==> config.mk <==
export PLATFORM = ihp-sg13g2
export DESIGN_NAME = gshare_predictor
export DESIGN_NICKNAME = d
export VERILOG_FILES = /design/src/rtl/gshare_predictor.sv
export SDC_FILE = /design/constraint.sdc
export NUM_CORES = 1
export LEC_CHECK = 0
export ABC_AREA = 1
export BUFFER_PORTS_ARGS = -buffer_cell sg13g2_buf_4
export CORE_ASPECT_RATIO = 0.8
export CORE_MARGIN = 20
export CORE_UTILIZATION = 43
export CTS_BUF_LIST = sg13g2_buf_16
export DETAILED_ROUTE_END_ITERATION = 8
export SYNTH_ARGS = -nofsm -noshare
export SYNTH_HDL_FRONTEND = slang
export SYNTH_SLANG_ARGS = --single-unit
export TNS_END_PERCENT = 5
==> constraint.sdc <==
create_clock -name clk -period 3.6 [get_ports clk]
set_input_delay 0.72 -clock clk [delete_from_list [all_inputs] [get_ports clk]]
set_output_delay 0.72 -clock clk [all_outputs]
set_load 0.02 [all_outputs]
==> src/rtl/gshare_predictor.sv <==
// gshare branch predictor: PHT sweep-init, speculative history, mispredict repair.
// Optional return address stack is built when GSHARE_RAS_EN is defined.
module gshare_predictor #(
  parameter int PHT_ADDR_BITS = 6,
  parameter int HIST_BITS     = 3,
  parameter int CTR_BITS      = 2,
  parameter int RAS_DEPTH     = 4
) (
  input  logic                     clk,
  input  logic                     resetn,
`ifdef GSHARE_RAS_EN
  input  logic                     r_push,
  input  logic                     r_pop,
  input  logic [31:0]              r_addr,
  output logic [31:0]              r_top,
  output logic                     r_valid,
`endif
  output logic                     ready,
  input  logic                     p_valid,
  input  logic [31:0]              p_pc,
  output logic                     p_taken,
  output logic [PHT_ADDR_BITS-1:0] p_index,
  output logic [HIST_BITS-1:0]     p_hist,
  input  logic                     u_valid,
  input  logic [PHT_ADDR_BITS-1:0] u_index,
  input  logic [HIST_BITS-1:0]     u_hist,
  input  logic                     u_taken,
  input  logic                     u_mispredict
);

  localparam int PHT_SIZE = 1 << PHT_ADDR_BITS;
  localparam logic [CTR_BITS-1:0] WNT =
    CTR_BITS'((1 << (CTR_BITS - 1)) - 1);

  typedef enum logic {INIT, RUN} state_t;

  state_t                    state;
  state_t                    state_nx;
  logic [PHT_ADDR_BITS-1:0]  init_cnt;
  logic [HIST_BITS-1:0]      gh;
  logic [CTR_BITS-1:0]       pht [PHT_SIZE];
  logic [PHT_ADDR_BITS-1:0]  gh_ext;
  logic [HIST_BITS:0]        spec_cat;
  logic [HIST_BITS:0]        fix_cat;
  logic [CTR_BITS-1:0]       ctr;
  logic [CTR_BITS-1:0]       ctr_nx;
  logic                      unused_bits;

  assign ready   = (state == RUN);
  assign gh_ext  = PHT_ADDR_BITS'(gh) << (PHT_ADDR_BITS - HIST_BITS);
  assign p_index = p_pc[PHT_ADDR_BITS+1:2] ^ gh_ext;
  assign p_taken = ready & pht[p_index][CTR_BITS-1];
  assign p_hist  = gh;

  // Newest outcome enters at the MSB; the oldest bit falls off bit 0.
  assign spec_cat = {p_taken, gh};
  assign fix_cat  = {u_taken, u_hist};

  assign unused_bits = ^{p_pc[31:PHT_ADDR_BITS+2], p_pc[1:0],
                         spec_cat[0], fix_cat[0]};

  always_comb begin
    state_nx = state;
    unique case (state)
      INIT: if (init_cnt == '1) state_nx = RUN;
      RUN:  state_nx = RUN;
    endcase
  end

  always_ff @(posedge clk) begin
    if (!resetn) begin
      state    <= INIT;
      init_cnt <= '0;
    end else begin
      state <= state_nx;
      if (state == INIT) init_cnt <= init_cnt + 1'b1;
    end
  end

  // Repair wins: a same-cycle predicted branch is on the wrong path.
  always_ff @(posedge clk) begin
    if (!resetn) begin
      gh <= '0;
    end else if (state == RUN) begin
      if (u_valid && u_mispredict) gh <= fix_cat[HIST_BITS:1];
      else if (p_valid)            gh <= spec_cat[HIST_BITS:1];
    end
  end

  always_comb begin
    ctr    = pht[u_index];
    ctr_nx = ctr;
    if (u_taken && ctr != '1)       ctr_nx = ctr + CTR_BITS'(1);
    else if (!u_taken && ctr != '0) ctr_nx = ctr - CTR_BITS'(1);
  end

  always_ff @(posedge clk) begin
    if (resetn) begin
      if (state == INIT)  pht[init_cnt] <= WNT;
      else if (u_valid)   pht[u_index]  <= ctr_nx;
    end
  end

`ifdef GSHARE_RAS_EN
  localparam int RP = (RAS_DEPTH > 1) ? $clog2(RAS_DEPTH) : 1;
  localparam int RC = $clog2(RAS_DEPTH + 1);
  localparam logic [RC-1:0] RFULL = RC'(RAS_DEPTH);

  logic [31:0]   ras [RAS_DEPTH];
  logic [RP-1:0] rptr;
  logic [RP-1:0] rptr_inc;
  logic [RC-1:0] rcnt;

  assign rptr_inc = rptr + 1'b1;
  assign r_valid  = (rcnt != '0);
  assign r_top    = r_valid ? ras[rptr] : '0;

  // Circular pointer: a push when full silently overwrites the oldest slot.
  always_ff @(posedge clk) begin
    if (!resetn) begin
      rptr <= '0;
      rcnt <= '0;
    end else if (r_push && !r_pop) begin
      rptr <= rptr_inc;
      if (rcnt != RFULL) rcnt <= rcnt + 1'b1;
    end else if (r_pop && !r_push && rcnt != '0) begin
      rptr <= rptr - 1'b1;
      rcnt <= rcnt - 1'b1;
    end
  end

  always_ff @(posedge clk) begin
    if (resetn) begin
      if (r_push && r_pop) ras[rptr]     <= r_addr;
      else if (r_push)     ras[rptr_inc] <= r_addr;
    end
  end
`else
  localparam int unused_ras_depth = RAS_DEPTH;
`endif

endmodule

[Word level (Yosys, flattened, before mapping)]
Memory sizes are Yosys's and may differ from the RTL's.
Cells that the tools add are included.
Word-level totals
  register bits after elaboration: 10
  bits in writable memories: 128
  input bits: 47
  output and inout port bits: 11
  logic and storage cells: 36
  memories: 1
Cells by class
  add/subtract/negate cells: 3
  eq/ne operators: 2
  multiplexer cells: 16
  bitwise logic cells: 3
  reduce and logical (&&, ||, !) cells: 8
Memories
  pht: words 64, width 2, rd ports 2, clocked after Yosys merged registers in 0, wr ports 1, RTL line 41  | logic [CTR_BITS-1:0] pht [PHT_SIZE];
Operators with widths (number)
  $mux W1: 9
  $add A6 B1 Y6 const B: 1
  $eq A6 B6 Y1 const B: 1
  $mux W2: 3
  $mux W3: 2
  $mux W6: 1
  $xor A6 B6 Y6: 1
  $reduce_bool A2 Y1: 2
  $logic_and A1 B1 Y1: 3
  $add A2 B1 Y2 const B: 1
  $ne A2 B2 Y1 const B: 1
  $pmux W1 S2: 1
  $reduce_and A2 Y1: 1
  $reduce_or A2 Y1: 1
  $sub A2 B1 Y2 const B: 1
  $and A1 B1 Y1: 1
  $logic_not A1 Y1: 1
  $not A1 Y1: 1

[Longest topological paths before layout]
Gate-level depths: netlist of the first run.
  depth in word-level cells: 6
  depth in mapped cells: 18
  depth with buffers taken out: 15

[Least setup slack after synthesis of the first run]
Ideal clock, no wire load.
  kind: input -> output
  start: in p_pc[4]
  end: out p_taken
  arrival time: 1.588 ns
  data required time: 2.880 ns
  slack: 1.292 ns
  cell stages on the path: 14
  buffers on the path: 3
  path through: buf_4 inv_1 buf_4 buf_4 nand2_1 nand3_1 nand2_1 nand2_1 nand3_1 nand3_1 nand3_1 nand2_1 nand2_1 inv_1
Between the ends
  cells in the longest elaborated chain, start to end: 3
RTL lines
  start: declaration: RTL line 20  | input logic [31:0] p_pc,
  $xor A6 B6 Y6: RTL line 51  | assign p_index = p_pc[PHT_ADDR_BITS+1:2] ^ gh_ext;
  $mem_v2 Z64 W2
  $and A1 B1 Y1: RTL line 52  | assign p_taken = ready & pht[p_index][CTR_BITS-1];
  end: declaration: RTL line 21  | output logic p_taken,
No other way between the ends.

[Worst setup path after layout of the first run]
Ends and elaborated chain as after synthesis.

==> metrics.txt, run 1 <==
cell area after synthesis=16600 sq um; vias=slightly above 8000; TritonCTS clock tree=done; worst skew pair latency=about 0.3 ns; crit-path leading delay family=buffers and inverters; RSZ-0062 raised after global routing=no; Final setup viols=0; number of synthesized register bits=138; Top-Level Pins=58; DR iter-0 viols=between 300 and 400; Reg power frac=0.424; crit-path max FO=8; count of cell types in the netlist=25; Rows=between 40 and 50; Metal4 WL=around 1100 um; Pwr per Cell Area=262 nW/um^2; Worst Skew=approximately 0.011 ns; Well Taps=0; power share of the clock group=0.527; first-pass iteration count of the detailed router=4; root buffer cell=buf_16; pin count of the biggest net entering global routing=17; Gates resized, CTS repair=0; CP max stage delay=between 0.2 and 0.25 ns; Worst Max-Slew Pin Slew=approximately 0.37 ns; vias in the first global route=between 8000 and 9000; final core utilization=0.519; nets@finish=approximately 1600; CP Class=in2out; antenna diode count=0; CP Capture Type=output pin; Hold Crit Class=reg2reg; clock sinks=approximately 140; GRT Util Overall=0.0828; reg-to-reg slack, setup=~1.8 ns; fmax=0.341 GHz; Port Buffers=30; Post-DRT Antenna Nets=0; Initial Util=0.445; max-fanout violation count=1; P_int=between 4000 and 5000 uW; routed vias/inst=around 5.3; Post-CTS Hold Fix Bufs=0; CP arrival=between 2 and 2.5 ns; die height=approximately 220 um; final period utilization=0.814; dpl hpwl=between 20000 and 30000 um; worst hold slack=between 0.2 and 0.3 ns; critical path required time=approximately 2.9 ns; Die X=~260 um; Metal3 WL post-DR=around 16000 um; P&R area growth vs syn=16.7%; sw frac=0.173; Metal2 Wirelength=~17000 um; Mean Syn Cell Area=13.1 sq um; fin crit period=between 2 and 3 ns; final wirelength=between 30000 and 40000 um; Crit path buffers/inverters=6; failing checks=fanout limit; Leak=around 1.2 uW; CTS Buffer Depth=3; combinational share of power=0.049; sequential share of the synthesized area=0.407; setup bufs post-CTS=0; yosys warns=1; Slew Viols, Final=0; antenna violations before repair=0; final setup TNS=0 ns; Clock transition at path regs=about 0.02 ns; worst-path cell chain=buf_4, buf_1, buf_1, buf_1, nand2_1, nand3_1, nand2_1, nand2_1, nand2_1, nand2_1, nand3_1, nand2_1, nand2b_1, nand2_1, nand2_1, inv_1, buf_4; normalized max-slew margin=0.853; VDD IR-drop max=roughly 13 mV; DR WL/cell=23.0 um; Placer Congestion=0.469; Max H-tree Level=5; max_cap viols=0; clock buffer count from CTS=between 40 and 50; Residual DRC=0; grt total ovfl=0; first-pass GRT wire length=roughly 53000 um; status=finished with violations; die area=56000 sq um; core area=between 30000 and 40000 sq um; CP max-delay cell=buf_1; final hold violation count=0; Net Sw Power=just under 900 uW; startpoint class of the critical path=input port; Critical Path Most Common Cell=nand2_1; layout cell share with drive strength beyond 1=0.0951; Syn Inst Count=approximately 1300
power by group through the flow:
stage | clock, uW | combinational, uW | sequential (uW)
after floorplan | 0 | 223 | 2160
after global placement | 0 | 240 | 2160
after detailed placement | 0 | 241 | 2160
after CTS | 2680 | 243 | 2150
after global routing | 2760 | 274 | 2150
final | 2670 | 247 | 2150
layout make-up:
cell class	instances	area, sq um
fill	2181	17900
multi-input combinational	917	7410
sequential	138	6760
clock buffer	49	2220
timing repair buffer	112	1040
tie	138	1000
inverter	150	894
clock inverter	10	54.4
final timing paths:
check                           startpoint          to  cells after the start
worst max-delay path               p_pc[4]     p_taken                     17
worst min-delay path            pht[17][0]  pht[17][0]                      2
worst max register to register   pht[2][1]  pht[45][1]                     14
worst min register to register  pht[17][0]  pht[17][0]                      2
flip-flops by register name, indices dropped and copies added (netlist names):
name	flops
ready	1
init_cnt	6
p_hist	3
pht	128
metal layers:
| metal | global-route usage | part of all wire |
|---|---|---|
| Metal2 | 0.192 | 0.50 |
| Metal3 | 0.144 | 0.47 |
| Metal4 | 0.000319 | 0.033 |
| Metal5 | 0 | 0.00017 |
cell usage after synthesis:
library cell  count  area [sq um]
buf_4            11           160
nor2_2           38           414
nand2_1         485          3520
buf_1             9          65.3
nor3_1            9          81.6
inv_1           129           702
inv_2            14           102
inv_4             5          54.4
a22oi_1           1          10.8
nand2b_1         26           236
nand3_1         173          1570
nand2_2           3          32.7
buf_8            18           425
o21ai_1          38           345
dfrbpq_1        138          6760
nor2_1           78           566
tiehi             1          7.26
inv_8             2          36.3
buf_2             7          63.5
a21o_1            2          25.4
nand3b_1          4          50.8
xor2_1            3          43.5
buf_16           18           816
a21oi_1          51           463
nor2b_1           6          54.4
cell usage in the layout, fill, tap and decap left out:
cell	Yosys	routed
xor2_1	3	3
a22oi_1	1	1
nand2_2	3	3
buf_2	7	3
buf_4	11	30
nor3_1	9	9
nand3b_1	4	4
inv_8	2	2
nor2b_1	6	6
nor2_1	78	78
inv_2	14	14
inv_4	5	5
tiehi	1	138
nand2b_1	26	26
buf_1	9	79
a21o_1	2	2
dfrbpq_1	138	138
o21ai_1	38	38
nand2_1	485	485
nor2_2	38	38
buf_16	18	49
nand3_1	173	173
a21oi_1	51	51
inv_1	129	139
kinds of logic (layout without fill, tap and decap cells):
kind of cell / after synthesis / count (layout) / synth area share
compound gates: 92 / 92 / 0.0508
xor+xnor: 3 / 3 / 0.00262
buf+inv: 213 / 321 / 0.146
flops: 138 / 138 / 0.407
other cells: 1 / 138 / 0.000437
simple gates: 822 / 822 / 0.393
per-stage QoR:
step                power [uW]  instances  worst slack, ns  cell area (sq um)
floorplan                 2380       1406             1.29              17600
finish                    5070       1514            0.669              19400
detailed placement        2410       1455            0.659              17100
global route              5190       1514            0.528              19400
global placement          2400       1455            0.659              17100
CTS                       5070       1514            0.682              19400
worst min-delay path: stages, from the launching register on:
cell and delay, ns:
dfrbpq_1 0.17, nand2_1 0.04, nand2_1 0.04
(Power assumes the default switching activity.)
==> inputs of run 2 (changes only) <==
--- a/config.mk
+++ b/config.mk
@@ -5,7 +5,7 @@
 export SDC_FILE = /design/constraint.sdc
 export NUM_CORES = 1
 export LEC_CHECK = 0
-export ABC_AREA = 1
+export ABC_AREA = 0
 export BUFFER_PORTS_ARGS = -buffer_cell sg13g2_buf_4
 export CORE_ASPECT_RATIO = 0.8
 export CORE_MARGIN = 20
==> constraint.sdc (replaced) <==
create_clock -name clk -period 3 [get_ports clk]
set_input_delay 0.6 -clock clk [delete_from_list [all_inputs] [get_ports clk]]
set_output_delay 0.6 -clock clk [all_outputs]
set_load 0.02 [all_outputs]
==> run 2 against run 1 <==
- synthesized cell count fell by 31%
- critical endpoint is now pht[28][1]
- sequential power rose by 11%
- wire length fell by 10%
- the flow still finishes with violations (fanout limit)
- largest power group unchanged
- highest routed layer is now Metal4
- sequential cell count did not move
- final cell count fell by 26%
- via count fell by 15%
- clock skew fell by 0.0075 ns
- clock-buffer cell count did not move
- first-iteration DRC count fell by 12%
- worst setup slack got worse by 0.41 ns
==> metrics.txt, run 2 <==
Placer Congestion=0.465 (-0.79%); CP max stage delay=0.62 ns (+0.39 ns); count of cell types in the netlist=32 (+28%); GR Layer Usage Metal2=0.167 (-0.0256); Worst Skew=0.00387 ns (-0.00750 ns); cell taking the most area after synthesis=dfrbpq_1; Top-Level Pins=58 (unchanged); first-pass iteration count of the detailed router=4 (unchanged); failing checks=fanout limit; Net Sw Power=964 uW (+10%); Initial Util=0.439 (-0.00600); antenna violations before repair=0 (unchanged); clock sinks=138 (unchanged); Syn Inst Count=872 (-31%); Gates resized, CTS repair=0 (unchanged); dominant synthesized flop cell=dfrbpq_1; status=finished with violations; Setup WS pre-CTS=0.0251 ns (-0.634 ns); Worst Setup SP=u_index[2]; P&R area growth vs syn=21.5%; Hold Crit Class=reg2reg; worst skew pair latency=0.28 ns (-0.02 ns); reg2reg end=pht[28][1]; final period utilization=0.913; most frequent cells in the layout=nand2_1, dfrbpq_1, tiehi; multi-input logic area=7050 sq um (-4.8%); Synth top area share=0.438 (+0.0303); RSZ-0062 raised after global routing=no; CTS Buffer Depth=3 (unchanged); CP Depth=12 (-5); final wirelength=31200 um (-10%); Synth top cells by count=nand2_1, dfrbpq_1, o21ai_1; layout cell share with drive strength beyond 1=0.0918 (-0.00331); area occupied by registers=6760 sq um (unchanged); power share of the clock group=0.545 (+0.018); worst-path cell chain=buf_4, buf_2, buf_1, mux4_1, a22oi_1, nand2_1, mux2_1, a221oi_1, buf_1, buf_1, or3_1, o21ai_1; crit-path leading delay family=buffers and inverters; final hold violation count=0 (unchanged); reg-to-reg slack, setup=0.80 ns (-0.95 ns); sw frac=0.165 (-0.00783); normalized max-slew margin=0.703 (-0.149); Tot Pwr=5840 uW (+15%); DR iter-0 viols=347 (-12%); vias=6883 (-15%); Leak=1.15 uW (-5.7%); critical path required time=3.15 ns (+0.27 ns); TritonCTS clock tree=done; Reg power frac=0.408 (-0.016); number of synthesized register bits=138 (unchanged); final setup TNS=0 ns (unchanged); Top reg by flops=pht; Critical Path Most Common Cell=buf_1; Pwr per Cell Area=311 nW/um^2 (+19%); Crit path buffers/inverters=5 (-1); Slew Viols, Final=0 (unchanged); max-fanout violation count=1 (unchanged); GR peak layer=Metal2; yosys warns=1 (unchanged); core area=35200 sq um (-5.6%); routed vias/inst=6.13 (+15%); Mean Syn Cell Area=17.7 sq um (+35%); cell area after synthesis=15500 sq um (-6.9%); Port Buffers=30 (unchanged); first-pass GRT wire length=48000 um (-9.8%); Post-DRT Antenna Nets=0 (unchanged); fin crit period=~2.7 ns; antenna diode count=0 (unchanged); Metal4 Usage GRT=0.00170 (+0.00138); worst r2r src=pht[59][0]; fmax=between 0.3 and 0.4 GHz; CP arrival=2.89 ns (+0.68 ns); die height=210 um (-2.9%); die area=52800 sq um (-5.8%); Filler Cells Inserted=1923 (-12%); sequential share of the synthesized area=0.438 (+0.0303); Die X=252 um (-3.0%); fin worst setup slack=0.261 ns (-0.409 ns); max_cap viols=0 (unchanged); setup bufs post-CTS=0 (unchanged); Metal3 Usage GRT=0.146 (+0.00151); Reg2Reg Depth=9 (-5); final core utilization=0.533 (+0.0139); CP Class=in2reg; Clock transition at path regs=0.02 ns (about the same); pin count of the biggest net entering global routing=17 (unchanged); vias in the first global route=7005 (-13%); Final setup viols=0 (unchanged); Rows=44 (-2.2%); clock buffer count from CTS=49 (unchanged); most common cell after layout, fill and taps aside=nand2_1; Well Taps=0 (unchanged); Area contributors post-synth=dfrbpq_1, mux4_1, nand2_1; dpl hpwl=23600 um (-8.2%); P_int=4880 uW (+16%); CP endpoint=pht[28][1]; grt total ovfl=0 (unchanged); placed cell count=1063 (-27%); CP Capture Type=register; root buffer cell=buf_16; nets@finish=1161 (-25%); Post-CTS Hold Fix Bufs=0 (unchanged); CP max-delay cell=a221oi_1; Worst Max-Slew Pin Slew=0.744 ns (+0.374 ns); Max H-tree Level=5 (unchanged); crit-path max FO=8 (unchanged); Residual DRC=0 (unchanged); VDD IR-drop max=12.3 mV (-3.8%); DR WL/cell=27.8 um (+21%); GRT Util Overall=0.0782 (-0.00461); startpoint class of the critical path=input port; cell with the most instances after synthesis=nand2_1; Post-Layout Cell Count=1122 (-26%); max reg flops=128 (unchanged); combinational share of power=0.048 (about the same)
-- run 2: cell types whose count changed after synthesis, moves of 52 or more --
cell     delta
nor2_1     -59
a22oi_1    +72
mux4_1     +52
nor3_1     +60
nand3_1   -166
inv_1      -57
or3_1      +64
nand2_1   -343
-- run 2: per-stage QoR --
step                instance area, sq um  hold WS (ns)
CTS                                18800         0.296
global route                       18800         0.306
detailed placement                 16500         0.290
floorplan                          16400         0.271
finish                             18800         0.294
global placement                   16500         0.284
-- run 2: power by group through the flow --
stage	combinational [uW]	sequential, uW	clock, uW
2_1_floorplan	246	2390	0
3_3_place_gp	272	2400	0
3_5_place_dp	273	2400	0
4_1_cts	274	2380	3210
5_1_grt	299	2380	3300
6_report	278	2380	3180
-- run 2: worst min path at each step --
stage | start | end | depth (start not counted)
finish | pht[41][1] | pht[41][1] | 2
global route | pht[26][0] | pht[26][0] | 2
CTS | pht[41][1] | pht[41][1] | 2
detailed placement | pht[37][0] | pht[37][0] | 2
global placement | pht[41][1] | pht[41][1] | 2
floorplan | pht[20][1] | pht[20][1] | 2
-- run 2: cell type report --
cell class | count | area share
multi-input cells | 578 | 0.376
flip-flops and latches | 138 | 0.360
clock buffers | 49 | 0.118
repair buffers | 137 | 0.0687
tie cells | 138 | 0.0533
inverters | 72 | 0.0209
clock inverters | 10 | 0.00290
-- run 2: kinds of logic after synthesis --
logic type / after synthesis / synth area share
compound gates: 165 / 0.107
xor+xnor: 8 / 0.00751
mux: 61 / 0.139
buf+inv: 155 / 0.106
flops: 138 / 0.438
other cells: 1 / 0.000470
simple gates: 344 / 0.203
-- run 2: tightest hold or removal path: stages (launching register included) --
cell	delay, ns
dfrbpq_1	0.18
nand2_1	0.04
o21ai_1	0.04
-- run 2: layer usage --
layer   vias to the layer above  routed length [um]
Metal1                     3606                   -
Metal2                     3098               14600
Metal3                      179               15600
Metal4                        0                1080
Metal5                        -                   0
==> inputs of run 3 (changes only) <==
--- a/config.mk
+++ b/config.mk
@@ -5,13 +5,14 @@
 export SDC_FILE = /design/constraint.sdc
 export NUM_CORES = 1
 export LEC_CHECK = 0
-export ABC_AREA = 0
+export ABC_AREA = 1
 export BUFFER_PORTS_ARGS = -buffer_cell sg13g2_buf_4
 export CORE_ASPECT_RATIO = 0.8
 export CORE_MARGIN = 20
 export CORE_UTILIZATION = 43
 export CTS_BUF_LIST = sg13g2_buf_16
 export DETAILED_ROUTE_END_ITERATION = 8
+export RECOVER_POWER = 50
 export SYNTH_ARGS = -nofsm -noshare
 export SYNTH_HDL_FRONTEND = slang
 export SYNTH_SLANG_ARGS = --single-unit
==> run 3 against run 2 <==
- the run still ends with fanout limit unresolved
- largest cell class unchanged
- critical path depth grew 3
- clock-buffer cell count is the same
- sequential cell count is the same
- global-route usage grew 0.68 points
- final cell count grew 35%
- utilization shrank 1.6 points
- first-iteration DRC count grew 35%
- via count grew 20%
==> metrics.txt, run 3 (synthesis results as in run 1) <==
status=finished with violations; failing checks=fanout limit; Post-CTS Hold Fix Bufs=0 (unchanged); Port Buffers=30 (unchanged); die area=56000 sq um (+6.1%); worst skew pair latency=0.29 ns (about the same); power share of the clock group=0.526 (-0.019); combinational share of power=0.049 (about the same); CTS Buffer Depth=3 (unchanged); CP Capture Type=output pin; Post-DRT Antenna Nets=0 (unchanged); crit-path max FO=8 (unchanged); Reg power frac=0.425 (+0.017); VDD IR-drop max=10.2 mV (-17%); Well Taps=0 (unchanged); fin crit period=2.62 ns (-0.121 ns); most common cell after layout, fill and taps aside=nand2_1; antenna diode count=0 (unchanged); P&R area growth vs syn=16.4%; antenna violations before repair=0 (unchanged); Hold Path Origin=pht[17][0]; RSZ-0062 raised after global routing=no; Filler Cells Inserted=2267 (+18%); startpoint class of the critical path=input port; critical path required time=2.40 ns (-0.75 ns); TritonCTS clock tree=done; Pwr per Cell Area=314 nW/um^2 (+1.1%); most frequent cells in the layout=nand2_1, nand3_1, inv_1; final period utilization=0.873 (-0.0403); DR iter-0 viols=470 (+35%); nets@finish=1557 (+34%); DR WL/cell=23.4 um (-16%); Hold Crit Class=reg2reg; P_int=5030 uW (+3.1%); first-pass GRT wire length=54700 um (+14%); Worst Skew=0.00901 ns (+0.00514 ns); CP arrival=2.02 ns (-0.87 ns); Slew Viols, Final=0 (unchanged); GRT Util Overall=0.0850 (+0.00678); setup bufs post-CTS=0 (unchanged); layout cell share with drive strength beyond 1=0.0843 (-0.00748); Rows=45 (+2.3%); Metal3 WL post-DR=16800 um (+8.1%); dpl hpwl=26200 um (+11%); Top reg by flops=pht; pin count of the biggest net entering global routing=17 (unchanged); normalized max-slew margin=0.859 (+0.155); core area=37300 sq um (+6.0%); Max H-tree Level=5 (unchanged); Top-Level Pins=58 (unchanged); vias in the first global route=8182 (+17%); max reg flops=128 (unchanged); Residual DRC=0 (unchanged); final wirelength=35500 um (+14%); fin worst setup slack=0.381 ns (+0.121 ns); Worst Setup SP=p_pc[4]; Metal4 WL=1260 um (+17%); first-pass iteration count of the detailed router=4 (unchanged); Net Sw Power=1040 uW (+8.4%); Metal2 Wirelength=17400 um (+19%); Clock transition at path regs=0.02 ns (about the same); max-fanout violation count=1 (unchanged); vias=8285 (+20%); final setup TNS=0 ns (unchanged); Gates resized, CTS repair=0 (unchanged); Leak=1.21 uW (+5.0%); final hold violation count=0 (unchanged); Setup WS pre-CTS=0.296 ns (+0.271 ns); Die X=260 um (+3.1%); Layout Cell Area excl Fill=19300 sq um (+2.9%); worst r2r src=pht[54][1]; CP Class=in2out; grt total ovfl=0 (unchanged); sw frac=0.172 (+0.00691); clock buffer count from CTS=49 (unchanged); clock sinks=138 (unchanged); area occupied by registers=6760 sq um (unchanged); Initial Util=0.445 (+0.00600); Final setup viols=0 (unchanged); Placed Area=17200 sq um (+4.0%); routed vias/inst=5.46 (-11%); max_cap viols=0 (unchanged); fmax=0.382 GHz (+4.6%); die height=216 um (+3.0%); root buffer cell=buf_16; Worst Max-Slew Pin Slew=0.355 ns (-0.390 ns); multi-input logic area=7400 sq um (+4.9%); Placer Congestion=0.469 (+0.82%)
[run 3: changes by cell type in the layout (fill, tap and decap cells not counted), moves of 36 or more]
cell | previous run | this run
a21oi_1 | 11 | 51
a22oi_1 | 73 | 1
inv_1 | 82 | 139
mux4_1 | 52 | 0
nand2_1 | 142 | 488
nand3_1 | 7 | 173
nor2_1 | 19 | 78
nor2_2 | 2 | 38
nor3_1 | 69 | 9
o21ai_1 | 74 | 38
or3_1 | 64 | 0
[run 3: power by group through the flow]
stage / Combinational [uW] / Clock, uW / Sequential (uW)
after floorplan: 268 / 0 / 2590
after global placement: 294 / 0 / 2600
after detailed placement: 297 / 0 / 2600
after CTS: 300 / 3210 / 2580
after global routing: 333 / 3310 / 2580
final: 300 / 3200 / 2580
[run 3: area by class of cell]
class,instances,share of cell area
multi-input cells,917,0.383
flip-flops and latches,138,0.350
clock buffers,49,0.115
tie cells,138,0.0518
repair buffers,116,0.0510
inverters,150,0.0463
clock inverters,10,0.00282
[run 3: layer usage]
metal / GRT usage / vias to the layer above / share of wire
Metal1: - / 4407 / -
Metal2: 0.200 / 3665 / 0.49
Metal3: 0.146 / 213 / 0.47
Metal4: 0 / 0 / 0.036
Metal5: 0 / - / 0
[run 3: path summary, 6_finish.rpt]
| kind | cells past startpoint | slack [ns] | end |
|---|---|---|---|
| max | 15 | 0.38 | p_taken |
| min | 2 | 0.29 | pht[17][0] |
| max reg2reg | 15 | 1.03 | pht[0][1] |
| min reg2reg | 2 | 0.29 | pht[17][0] |
[run 3: through the flow]
stage	power [uW]	cells	hold slack [ns]	utilization
finish	6080	1518	0.287	0.518
global route	6220	1518	0.300	0.518
CTS	6090	1518	0.290	0.521
detailed placement	2890	1459	0.282	0.460
global placement	2890	1459	0.283	0.460
floorplan	2860	1406	0.268	-
[run 3: critical path, stage by stage]
cell and delay [ns]:
buf_1 0.10, inv_1 0.14, buf_1 0.22, buf_1 0.20, nand2_1 0.08, nand2_1 0.05
nand2_1 0.05, nand3_1 0.05, nand3_1 0.09, nand3_1 0.07, nand3_1 0.10, nand2_1 0.07
nand2_1 0.06, inv_1 0.04, buf_4 0.10
